`config.mk`:
```
export PLATFORM = asap7
export DESIGN_NAME = simple_prog_loader
export DESIGN_NICKNAME = d
export VERILOG_FILES = /design/src/rtl/simple_prog_loader.sv
export SDC_FILE = /design/constraint.sdc
export NUM_CORES = 1
export LEC_CHECK = 0
export ABC_AREA = 1
export BUFFER_PORTS_ARGS = -buffer_cell BUFx2_ASAP7_75t_R
export CORE_UTILIZATION = 35
export CORNER = BC
export CTS_CLUSTER_SIZE = 16
export DETAILED_ROUTE_END_ITERATION = 7
export PLACE_DENSITY = 0.55
export SYNTH_ARGS = -nofsm -noshare
export SYNTH_HDL_FRONTEND = slang
export SYNTH_SLANG_ARGS = --single-unit
```
`constraint.sdc`:
```
# times in ps, capacitances in fF
create_clock -name clk -period 290 [get_ports clk]
set_input_delay 58 -clock clk [delete_from_list [all_inputs] [get_ports clk]]
set_output_delay 58 -clock clk [all_outputs]
set_load 2 [all_outputs]
```
`src/rtl/simple_prog_loader.sv`:
```
// Byte-stream program loader: assembles high-byte-first word pairs and writes them to sequential RAM addresses.
// Optional running checksum of written words is enabled by defining LOADER_CHECKSUM_EN.
module simple_prog_loader #(
  parameter int ADDR_W    = 12,
  parameter int BASE_ADDR = 0,
  parameter int DEPTH     = 4096
) (
  input  logic              clk,
  input  logic              reset,
  input  logic              start,
  input  logic              finish,
  input  logic              byte_valid,
  input  logic [7:0]        byte_in,
  output logic              byte_ready,
  output logic [ADDR_W-1:0] ram_addr,
  output logic [15:0]       ram_wdata,
  output logic              ram_we,
  output logic              cpu_hold,
  output logic              busy,
  output logic              done,
  output logic              full,
  output logic              partial,
  output logic [ADDR_W:0]   word_count,
  output logic [15:0]       checksum
);

  typedef enum logic [2:0] {
    IDLE  = 3'd0,
    HI    = 3'd1,
    LO    = 3'd2,
    WRITE = 3'd3,
    DONE  = 3'd4
  } state_t;

  localparam int                LAST_INT  = BASE_ADDR + DEPTH - 1;
  localparam logic [ADDR_W-1:0] BASE_A    = ADDR_W'(BASE_ADDR);
  localparam logic [ADDR_W-1:0] LAST_ADDR = ADDR_W'(LAST_INT);

  state_t              state_r, state_s;
  logic [7:0]          hi_r, hi_s;
  logic                pend_r, pend_s;
  logic [ADDR_W-1:0]   addr_s;
  logic [15:0]         wdata_s;
  logic [ADDR_W:0]     count_s;
  logic                full_s, partial_s;
  logic                xfer_s;

  assign byte_ready = (state_r == HI) || (state_r == LO);
  assign ram_we     = (state_r == WRITE);
  assign cpu_hold   = (state_r != IDLE) && (state_r != DONE);
  assign busy       = cpu_hold;
  assign done       = (state_r == DONE);
  assign xfer_s     = byte_valid && byte_ready;

  // State and datapath registers
  always_ff @(posedge clk or posedge reset) begin
    if (reset) begin
      state_r    <= IDLE;
      hi_r       <= 8'h00;
      pend_r     <= 1'b0;
      ram_addr   <= BASE_A;
      ram_wdata  <= 16'h0000;
      word_count <= {(ADDR_W+1){1'b0}};
      full       <= 1'b0;
      partial    <= 1'b0;
    end else begin
      state_r    <= state_s;
      hi_r       <= hi_s;
      pend_r     <= pend_s;
      ram_addr   <= addr_s;
      ram_wdata  <= wdata_s;
      word_count <= count_s;
      full       <= full_s;
      partial    <= partial_s;
    end
  end

  // Next-state and next-datapath logic
  always_comb begin
    state_s   = state_r;
    hi_s      = hi_r;
    pend_s    = pend_r;
    addr_s    = ram_addr;
    wdata_s   = ram_wdata;
    count_s   = word_count;
    full_s    = full;
    partial_s = partial;
    case (state_r)
      IDLE, DONE: begin
        if (start) begin
          state_s   = HI;
          addr_s    = BASE_A;
          count_s   = {(ADDR_W+1){1'b0}};
          full_s    = 1'b0;
          partial_s = 1'b0;
          pend_s    = 1'b0;
        end else begin
          state_s = state_r;
        end
      end
      HI: begin
        // finish wins over a byte offered in the same cycle
        if (finish) begin
          state_s   = DONE;
          partial_s = 1'b0;
          pend_s    = 1'b0;
        end else if (xfer_s) begin
          hi_s    = byte_in;
          state_s = LO;
        end else begin
          state_s = HI;
        end
      end
      LO: begin
        if (xfer_s) begin
          wdata_s = {hi_r, byte_in};
          pend_s  = finish;
          state_s = WRITE;
        end else if (finish) begin
          state_s   = DONE;
          partial_s = 1'b1;
        end else begin
          state_s = LO;
        end
      end
      WRITE: begin
        count_s = word_count + (ADDR_W+1)'(1);
        pend_s  = 1'b0;
        if (ram_addr == LAST_ADDR) begin
          state_s = DONE;
          full_s  = 1'b1;
        end else if (pend_r || finish) begin
          state_s = DONE;
          addr_s  = ram_addr + ADDR_W'(1);
        end else begin
          state_s = HI;
          addr_s  = ram_addr + ADDR_W'(1);
        end
      end
      default: begin
        state_s = IDLE;
      end
    endcase
  end

`ifdef LOADER_CHECKSUM_EN
  logic [15:0] sum_r;
  logic        sum_clr_s;

  assign sum_clr_s = start && ((state_r == IDLE) || (state_r == DONE));

  // Modulo-2^16 sum of every word, added on the edge that ends WRITE
  always_ff @(posedge clk or posedge reset) begin
    if (reset) begin
      sum_r <= 16'h0000;
    end else if (sum_clr_s) begin
      sum_r <= 16'h0000;
    end else if (state_r == WRITE) begin
      sum_r <= sum_r + ram_wdata;
    end else begin
      sum_r <= sum_r;
    end
  end

  assign checksum = sum_r;
`else
  assign checksum = 16'h0000;
`endif

endmodule

```
==> results of run 1 <==
[registers in the layout (all words and copies together), names as in the netlist]
name / cells
full: 1
state_r: 3
ram_addr: 12
pend_r: 1
partial: 1
ram_wdata: 16
hi_r: 8
word_count: 13
[metal layers]
| metal | track usage | wire, um |
|---|---|---|
| M2 | 0.136 | 354 |
| M3 | 0.115 | 403 |
| M4 | 0.0247 | 73 |
| M5 | 0.0201 | 38 |
| M6 | 0 | 0 |
| M7 | 0 | 0 |
[report_power, final]
group          total, mW  internal, mW  leakage [nW]  switching (mW)
sequential         0.386         0.330          5.92          0.0553
combinational      0.423         0.183          17.7           0.240
clock              0.175        0.0717         0.784           0.103
total              0.984         0.585          24.4           0.399
[cell usage in the layout (no fill, tap or decap), drive strengths merged]
cell,n
XOR2,6
OR2,2
TIEHI,55
AO22,2
NAND3,5
AND4,1
TIELO,16
OA21,14
CKINVDC,1
OR3,1
OAI21,23
AND3,15
NOR2,29
INV,57
BUF,68
OR4,1
DFFASRHQN,55
NAND2,42
NOR3,4
AO21,27
AND2,4
AOI21,18
OAI22,1
[how the worst max path moves through the flow]
stage                     slack, ps              startpoint                         to
after floorplan                  97  state_r[2]$_DFFE_PP0P_                 byte_ready
after detailed placement         62  state_r[1]$_DFFE_PP0P_  word_count[1]$_DFFE_PP0P_
final                            21  state_r[1]$_DFFE_PP0P_                     ram_we
after global placement           65  state_r[1]$_DFFE_PP0P_  word_count[1]$_DFFE_PP0P_
after global routing             10  state_r[1]$_DFFE_PP0P_                     ram_we
after CTS                        18  state_r[1]$_DFFE_PP0P_                     ram_we
[critical path, cell delays in order (launching register included)]
cell and delay, ps:
DFFASRHQNx1 61, INVx2 16, AND3x1 57, BUFx2 28
[stage by stage]
step / setup WS (ps) / instances / hold slack [ps]
after floorplan: 97.4 / 404 / 36.9
after global placement: 65.3 / 523 / 38.2
after detailed placement: 62.0 / 523 / 38.8
after CTS: 18.3 / 531 / 24.3
after global routing: 9.86 / 531 / 22.3
final: 21.1 / 531 / 24.5
[cells in the mapped netlist, types with 5 or more instances]
master,n
INVx1,50
OA21x2,14
NAND2x1,37
XOR2x2,6
OAI21x1,23
AND3x1,13
NOR2x1,26
AOI21x1,18
AO21x1,27
NAND2x2,5
BUFx2,21
DFFASRHQNx1,55
INVx2,5
[area by class of cell]
class / instances / area [um^2] / area share
clock buffers: 6 / 0.744 / 0.0135
multi-input cells: 195 / 20.6 / 0.372
repair buffers: 62 / 4.55 / 0.0823
inverters: 56 / 2.57 / 0.0465
flip-flops and latches: 55 / 20.8 / 0.377
well taps: 84 / 2.45 / 0.0443
clock inverters: 2 / 0.423 / 0.00765
tie cells: 71 / 3.11 / 0.0562
[cells by family (layout without fill, tap and decap cells)]
kind of cell	Yosys count	in the layout
AND/OR/NAND/NOR	104	104
XOR/XNOR	6	6
buffers and inverters	83	126
other	2	71
AO/OA/AOI/OAI	85	85
flip-flops	55	55
==> reports/summary.txt, run 1 <==
Site Rows = 42
Worst endpoint required time = 232 ps
Final setup TNS = 0 ps
Antenna diodes = 0
Grt total ovfl = 0
Crit path launch type = register
Pwr dens = 17800 nW/um^2
Largest family of logic cells by synthesized area = simple AND/OR/NAND/NOR gates
Via density = 5.84
Seq/Total Area, Yosys = 0.450
Unrepaired setup endpoints after global routing = false
MaxCap Viol Count = 0
Total GRT Usage = 0.0600
Postcts setup bufs = 0
Initial core utilization = 0.357
R2r startpoint = state_r[1]$_DFFE_PP0P_
Aggregate routed wire length = 871 um
Detail Placement HPWL = 636 um
Source of the worst hold timing path = byte_in[1]
Syn-to-layout area delta = 19.2%
IO Port Bufs = 60
Simple-gate share of the synthesized area = 0.229
Chip width = 13.5 um
Final #Nets = 459
Setup CP Type = register to primary output
Yosys reg bits = 55
CTS Hold Bufs = 0
Mapped cell area = 46.4 um^2
Worst r2r path cells = 4
Clock Sinks = 55
Mapped Avg Cell Area = 0.138 um^2
Drt drc = 0
Arrival time at the worst endpoint = 211 ps
CP endpoint kind = primary output
Clock root buffer = BUFx4
Compound-Gate Fraction of Synth Area = 0.194
Pin count of the biggest net entering global routing = 56
Post-CTS sizing = 0
Clock Tree Buf Depth = 2
RD Place Congestion = 0.525
Setup violators final = 0
Cell count after synthesis = 335
Core Area = 130 um^2
Min-delay worst type = primary input to register
Final hold vios = 0
Post-route ant nets = 0
Netlist cell types = 30
First-pass GRT wire length = 1.40 mm
DIE HEIGHT = 13.5 um
Area leader, netlist = DFFASRHQNx1
Max Fclk = 3720 MHz
Filler Cells Inserted = 723
Status = completed
Top Ports = 77
Die area = 182 um^2
Minimum clock period = 269 ps
DRT Pass-1 Iters = 3
Number of global-route vias before repair = 2905
VDD IR max = 5.03 mV
Final Skew = 3.16 ps
Final period utilization = 0.927
Max Fanout on Critical Path = 13
Worst hold endpoint = hi_r[1]$_DFFE_PP0P_
Top cell type's share of synthesized area = 0.450
FF-to-FF End = word_count[1]$_DFFE_PP0P_
Area after DPL = 54.1 um^2
Layout cell share with drive strength beyond 1 = 0.253
H-tree lvl count = 2
Syn. warnings = 1
Top post-synthesis cells by area = DFFASRHQNx1 45%, NAND2x1 7.0%, OAI21x1 5.8%
Post-synthesis xor/xnor area fraction = 0.0208
Hold path depth = 2
Worst-Margin Slew = 128 ps
Adder-cell area share of the yosys netlist = 0
Clock-pin slew of the registers on the worst-case setup and hold paths = 25 ps
CTS tree = built
Vias post-DR = 3099
Worst relative slew slack = 0.601
R2r setup slk = 60 ps
Layout Cell Area excl Fill = 55.2 um^2
Num CTS Buffers = 5
Overall power = 0.984 mW
Lkg Pwr = 24.4 nW
DR iter-0 viols = 62
Synth Flop Type = DFFASRHQNx1
Clock latency at the later pin of the worst-skew pair = 46 ps
Slew Viols, Final = 0
Final core utilization = 0.426
WL/cell = 1.64 um
FFs w/ async S/R, synth = 1.00
(Power assumes the default switching activity.)
==> run 2: changes to the inputs <==
--- a/config.mk
+++ b/config.mk
@@ -11,7 +11,7 @@
 export CORNER = BC
 export CTS_CLUSTER_SIZE = 16
 export DETAILED_ROUTE_END_ITERATION = 7
-export PLACE_DENSITY = 0.55
+export PLACE_DENSITY = 0.57
 export SYNTH_ARGS = -nofsm -noshare
 export SYNTH_HDL_FRONTEND = slang
 export SYNTH_SLANG_ARGS = --single-unit
==> constraint.sdc (replaced) <==
# times in ps, capacitances in fF
create_clock -name clk -period 220 [get_ports clk]
set_input_delay 44 -clock clk [delete_from_list [all_inputs] [get_ports clk]]
set_output_delay 44 -clock clk [all_outputs]
set_load 1 [all_outputs]
==> run 2 against run 1 <==
Worst hold slack lost 12 ps. Die area is the same. Global-route usage shrank 0.17 points.
==> reports/summary.txt, run 2 (same netlist as run 1, synthesis figures left out) <==
First-pass GRT wire length = 1.36 mm (-2.6%)
Pin count of the biggest net entering global routing = 56 (unchanged)
Minimum clock period = 214 ps
Clock latency at the later pin of the worst-skew pair = 45 ps (about the same)
Worst r2r path cells = 4 (unchanged)
Via density = 5.70 (-2.3%)
Largest register FFs = 16 (unchanged)
Setup violators final = 0 (unchanged)
CP top delay family = flip-flops
Die area = 182 um^2 (unchanged)
Worst Path Buf+Inv = 1 (-1)
Max stage delay on crit path = 55 ps (-6 ps)
Top flop regs = ram_wdata (16), word_count (13), ram_addr (12)
Filler Cells Inserted = 725 (+0.28%)
Hold path depth = 2 (unchanged)
DRT Pass-1 Iters = 2 (-1)
Aggregate routed wire length = 857 um (-1.6%)
Final core utilization = 0.427 (+0.00123)
Grt total ovfl = 0 (unchanged)
Most common cell after layout, fill and taps aside = BUFx2
Lkg Pwr = 24.8 nW (+1.9%)
Clock Sinks = 55 (unchanged)
Number of global-route vias before repair = 2925 (+0.69%)
H-tree lvl count = 2 (unchanged)
Area of the multi-input gates = 20.6 um^2 (about the same)
M2 Routed Length = 346 um (-2.3%)
Syn-to-layout area delta = 19.5%
Non-filler cells, final = 537 (+1.1%)
CTS tree = built
Drt drc = 0 (unchanged)
WL/cell = 1.60 um (-2.7%)
Num CTS Buffers = 5 (unchanged)
CP endpoint kind = primary output
Worst relative slew slack = 0.602 (+0.00178)
Most frequent cells in the layout = 60 x BUFx2, 55 x DFFASRHQNx1, 55 x TIEHIx1
Clock Tree Buf Depth = 2 (unchanged)
Top reg by flops = ram_wdata
Antenna diodes = 0 (unchanged)
Placed instance count = 526 (+0.57%)
Top Ports = 77 (unchanged)
Initial core utilization = 0.357 (unchanged)
Clock root buffer = BUFx4
Area after DPL = 54.3 um^2 (+0.49%)
WHS = 12.0 ps (-12.5 ps)
Worst endpoint required time = 176 ps (-56 ps)
Status = completed
Max Fanout on Critical Path = 14 (+1)
CTS Hold Bufs = 0 (unchanged)
Critical path depth = 3 (unchanged)
Max Fclk = 4680 MHz
Core Area = 130 um^2 (unchanged)
VDD IR max = 6.06 mV (+21%)
Critical Path Slowest Stage Cell = DFFASRHQNx1
Site Rows = 42 (unchanged)
Slew Viols, Final = 0 (unchanged)
Min-delay worst type = primary input to register
Crit path cell chain = AND3x4, AO21x1, BUFx2
Final Skew = 3.21 ps (+0.0567 ps)
Layout Cell Area excl Fill = 55.4 um^2 (+0.29%)
Unrepaired setup endpoints after global routing = false
Clock-pin slew of the registers on the worst-case setup and hold paths = 24 ps (about the same)
Final setup TNS = 0 ps (unchanged)
MaxCap Viol Count = 0 (unchanged)
Setup CP Type = register to primary output
Final period utilization = 0.971
DR iter-0 viols = 39 (-37%)
DIE HEIGHT = 13.5 um (unchanged)
Chip width = 13.5 um (unchanged)
Worst-Margin Slew = 127 ps (-0.570 ps)
RD Place Congestion = 0.524 (-0.19%)
Vias post-DR = 3061 (-1.2%)
Post-route ant nets = 0 (unchanged)
Final hold vios = 0 (unchanged)
Crit path launch type = register
Detail Placement HPWL = 646 um (+1.5%)
DR top layer = M5
DR WL M3 = 391 um (-3.0%)
Total GRT Usage = 0.0583 (-0.00174)
IO Port Bufs = 60 (unchanged)
Final #Nets = 465 (+1.3%)
Arrival time at the worst endpoint = 170 ps (-41 ps)
Register area = 20.8 um^2 (unchanged)
Layout cell share with drive strength beyond 1 = 0.265 (+0.0121)
M4 routed WL = 68 um (-6.8%)
Pwr dens = 22500 nW/um^2 (+26%)
==> run 2: cell count changes in the layout (fill, tap and decap cells not counted), sizes merged <==
| cell | before | now |
|---|---|---|
| INV | 57 | 59 |
| CKINVDC | 1 | 0 |
| BUF | 68 | 73 |
==> run 2: through the flow <==
stage                     power (mW)  setup slack, ps
final                           1.25             6.47
after global routing            1.30            0.994
after CTS                       1.26             5.17
after detailed placement        1.05             33.5
after global placement          1.05             34.8
after floorplan                0.926             44.3
==> run 2: final cells by class <==
class,count,area share
sequential,55,0.376
multi-input combinational,195,0.371
clock inverter,3,0.00500
tie,71,0.0561
tap,84,0.0442
inverter,56,0.0463
timing repair buffer,68,0.0916
clock buffer,5,0.00921
==> run 2: worst paths after layout <==
kind / slack [ps] / start / end
max: 6 / state_r[0]$_DFFE_PP0P_ / byte_ready
min: 12 / byte_in[1] / hi_r[1]$_DFFE_PP0P_
max reg2reg: 31 / state_r[0]$_DFFE_PP0P_ / word_count[1]$_DFFE_PP0P_
min reg2reg: 39 / full$_DFFE_PP0P_ / full$_DFFE_PP0P_
max in group asynchronous: 157 / reset / ram_addr[0]$_DFFE_PP0P_
min in group asynchronous: 35 / reset / ram_wdata[11]$_DFFE_PP0P_
==> run 2: report_power, final <==
part	switching (mW)	internal, mW	total, mW
combinational	0.294	0.255	0.549
clock	0.132	0.0651	0.197
sequential	0.0641	0.436	0.500
total	0.490	0.756	1.25
==> run 2: what timing repair did <==
item,4_1_cts,5_1_grt
endpoints found under the setup margin,2,0
resized for setup,1,0
setup buffers,3,0
endpoints found under the hold margin,0,0
==> run 2: routing by layer <==
metal,up-vias,GRT usage
M1,1198,-
M7,-,0
M4,50,0.0238
M6,0,0
M3,134,0.111
M5,0,0.0235
M2,1679,0.130
==> run 2: worst register-to-register path, stage delays in order (launching register included) <==
cell         delay (ps)
DFFASRHQNx1          55
BUFx3                19
AND3x1               35
NOR2x1               44
AO22x1               34
==> run 3: changes to the inputs <==
--- a/config.mk
+++ b/config.mk
@@ -11,7 +11,7 @@
 export CORNER = BC
 export CTS_CLUSTER_SIZE = 16
 export DETAILED_ROUTE_END_ITERATION = 7
-export PLACE_DENSITY = 0.57
+export PLACE_DENSITY_LB_ADDON = 0.15
 export SYNTH_ARGS = -nofsm -noshare
 export SYNTH_HDL_FRONTEND = slang
 export SYNTH_SLANG_ARGS = --single-unit
==> run 3 against run 2 <==
Flip-flop and latch count stayed put. Largest power group unchanged. Clock skew is 0.61 ps higher. Critical path type unchanged. Sequential share of layout area is 0.39 points lower. Setup slack better by 2.4 ps. Critical endpoint unchanged. Critical path depth is 1 higher. Largest cell class unchanged.
==> reports/summary.txt, run 3 (same netlist as run 1, synthesis figures left out) <==
Critical path depth = 4 (+1)
Num CTS Buffers = 5 (unchanged)
GR Util M3 = 0.111 (+0.000511)
DR iter-0 viols = 87 (+120%)
Clock root buffer = BUFx4
First-pass GRT wire length = 1.40 mm (+2.9%)
Worst relative slew slack = 0.604 (+0.00199)
Pwr dens = 22600 nW/um^2 (+0.49%)
Clock Tree Buf Depth = 2 (unchanged)
Most frequent cells in the layout = 60 x BUFx2, 55 x DFFASRHQNx1, 55 x TIEHIx1
Final core utilization = 0.431 (+0.00449)
Sw power = 0.501 mW (+2.2%)
DIE HEIGHT = 13.5 um (unchanged)
Top reg by flops = ram_wdata
Clk pwr share = 0.163 (+0.005)
Top Ports = 77 (unchanged)
Die area = 182 um^2 (unchanged)
MaxCap Viol Count = 0 (unchanged)
Chip width = 13.5 um (unchanged)
Via density = 5.81 (+1.9%)
Core Area = 130 um^2 (unchanged)
Worst Path Buf+Inv = 2 (+1)
Final setup TNS = 0 ps (unchanged)
Initial core utilization = 0.357 (unchanged)
Clock latency at the later pin of the worst-skew pair = 47 ps (about the same)
Sw frac = 0.396 (+0.00267)
Worst endpoint required time = 176 ps (about the same)
Top flop regs = ram_wdata (16), word_count (13), ram_addr (12)
R2r setup slk = 31 ps (about the same)
Grt total ovfl = 0 (unchanged)
Post-route ant nets = 0 (unchanged)
H-tree lvl count = 2 (unchanged)
CP endpoint kind = primary output
Final Skew = 3.82 ps (+0.605 ps)
Source of the worst hold timing path = byte_in[2]
Syn-to-layout area delta = 20.8%
Min-delay worst type = primary input to register
Clock-pin slew of the registers on the worst-case setup and hold paths = 25 ps (about the same)
Filler Cells Inserted = 721 (-0.55%)
CP top delay family = flip-flops
Setup violators final = 0 (unchanged)
Power share of the combinational group = 0.444 (+0.003)
Status = completed
Worst setup margin = 8.92 ps (+2.45 ps)
CTS tree = built
Slew Viols, Final = 0 (unchanged)
Final #Nets = 468 (+0.65%)
Total GRT Usage = 0.0602 (+0.00189)
VDD IR max = 6.48 mV (+6.9%)
Sequential share of power = 0.393 (-0.008)
Clock Sinks = 55 (unchanged)
R2r startpoint = state_r[1]$_DFFE_PP0P_
Final hold vios = 0 (unchanged)
Unrepaired setup endpoints after global routing = false
Max Fanout on Critical Path = 5 (-9)
WL/cell = 1.59 um (-0.32%)
Critical Path Slowest Stage Cell = DFFASRHQNx1
Layout cell share with drive strength beyond 1 = 0.272 (+0.00703)
Worst r2r path cells = 5 (+1)
Largest register FFs = 16 (unchanged)
Antenna diodes = 0 (unchanged)
DRT Pass-1 Iters = 2 (unchanged)
Max stage delay on crit path = 46 ps (-9 ps)
CTS Hold Bufs = 0 (unchanged)
Gr busiest metal = M2
Minimum clock period = 211 ps (-2.45 ps)
Vias post-DR = 3138 (+2.5%)
Internal power = 0.764 mW (+1.1%)
Site Rows = 42 (unchanged)
Dpl ws = 24.1 ps (-9.41 ps)
M4 Resource Use GR = 0.0219 (-0.00199)
Setup CP Type = register to primary output
Drt drc = 0 (unchanged)
Lkg Pwr = 25.2 nW (+1.6%)
Max Fclk = 4740 MHz (+1.2%)
Crit path cell chain = BUFx3, AND3x4, AO21x1, BUFx2
Number of global-route vias before repair = 2954 (+0.99%)
Worst-Margin Slew = 127 ps (-0.636 ps)
Hold path depth = 2 (unchanged)
Detail Placement HPWL = 647 um (+0.23%)
FF-to-FF End = word_count[10]$_DFFE_PP0P_
Worst hold endpoint = hi_r[2]$_DFFE_PP0P_
Overall power = 1.27 mW (+1.5%)
Pin count of the biggest net entering global routing = 56 (unchanged)
Crit path launch type = register
Most common cell after layout, fill and taps aside = BUFx2
M2 Use GR = 0.139 (+0.00962)
Final period utilization = 0.959 (-0.0111)
IO Port Bufs = 60 (unchanged)
Aggregate routed wire length = 859 um (+0.23%)
RD Place Congestion = 0.526 (+0.38%)
Arrival time at the worst endpoint = 167 ps (-2 ps)
==> run 3: cell types whose count changed in the layout (fill, tap and decap cells not counted), sizes merged <==
cell	delta
INV	-1
BUF	+3
CKINVDC	+1
==> run 3: what timing repair did <==
| item | 4_1_cts | 5_1_grt |
|---|---|---|
| pin swaps | 1 | 0 |
| setup buffers | 2 | 2 |
| resized for setup | 1 | 1 |
| setup endpoints to repair | 2 | 1 |
==> run 3: cell type report <==
type                       count  area, um^2  area share
sequential                    55        20.8       0.372
timing repair buffer          71        5.34      0.0953
clock inverter                 3       0.539     0.00964
inverter                      56        2.57      0.0458
multi-input combinational    195        20.6       0.368
tap                           84        2.45      0.0438
clock buffer                   5       0.510     0.00911
tie                           71        3.11      0.0555
==> run 3: worst reg2reg max path, delay by kind of cell, from the launching register on <==
| kind | cells | stage delay, ps |
|---|---|---|
| AOI/OAI and AO/OA | 1 | 10 |
| buffers and inverters | 1 | 20 |
| DFF | 1 | 48 |
| and+or+nand+nor | 3 | 107 |
==> run 3: how the worst max path moves through the flow <==
stage	startpoint	end
CTS	state_r[0]$_DFFE_PP0P_	byte_ready
floorplan	state_r[2]$_DFFE_PP0P_	byte_ready
global route	state_r[2]$_DFFE_PP0P_	byte_ready
global placement	state_r[2]$_DFFE_PP0P_	word_count[2]$_DFFE_PP0P_
finish	state_r[0]$_DFFE_PP0P_	byte_ready
detailed placement	state_r[2]$_DFFE_PP0P_	word_count[1]$_DFFE_PP0P_
==> run 3: metrics by stage <==
stage | instance area, um^2 | std cells | hold WS, ps
2_1_floorplan | 49.4 | 404 | 36.9
3_3_place_gp | 54.5 | 528 | 38.2
3_5_place_dp | 54.5 | 528 | 38.7
4_1_cts | 55.8 | 538 | 9.52
5_1_grt | 56.0 | 540 | 8.43
6_report | 56.0 | 540 | 11.2
==> run 3: power by group through the flow <==
stage          Sequential (mW)  Combinational [mW]  Clock [mW]
2_1_floorplan            0.512               0.414           0
3_3_place_gp             0.511               0.546           0
3_5_place_dp             0.512               0.546           0
4_1_cts                  0.498               0.561       0.215
5_1_grt                  0.504               0.597       0.222
6_report                 0.497               0.562       0.206
==> run 3: layer usage <==
layer  wire (um)  share of wire
M2           358           0.42
M3           385           0.45
M4            64          0.075
M5            50          0.058
M6             0              0
M7             0              0
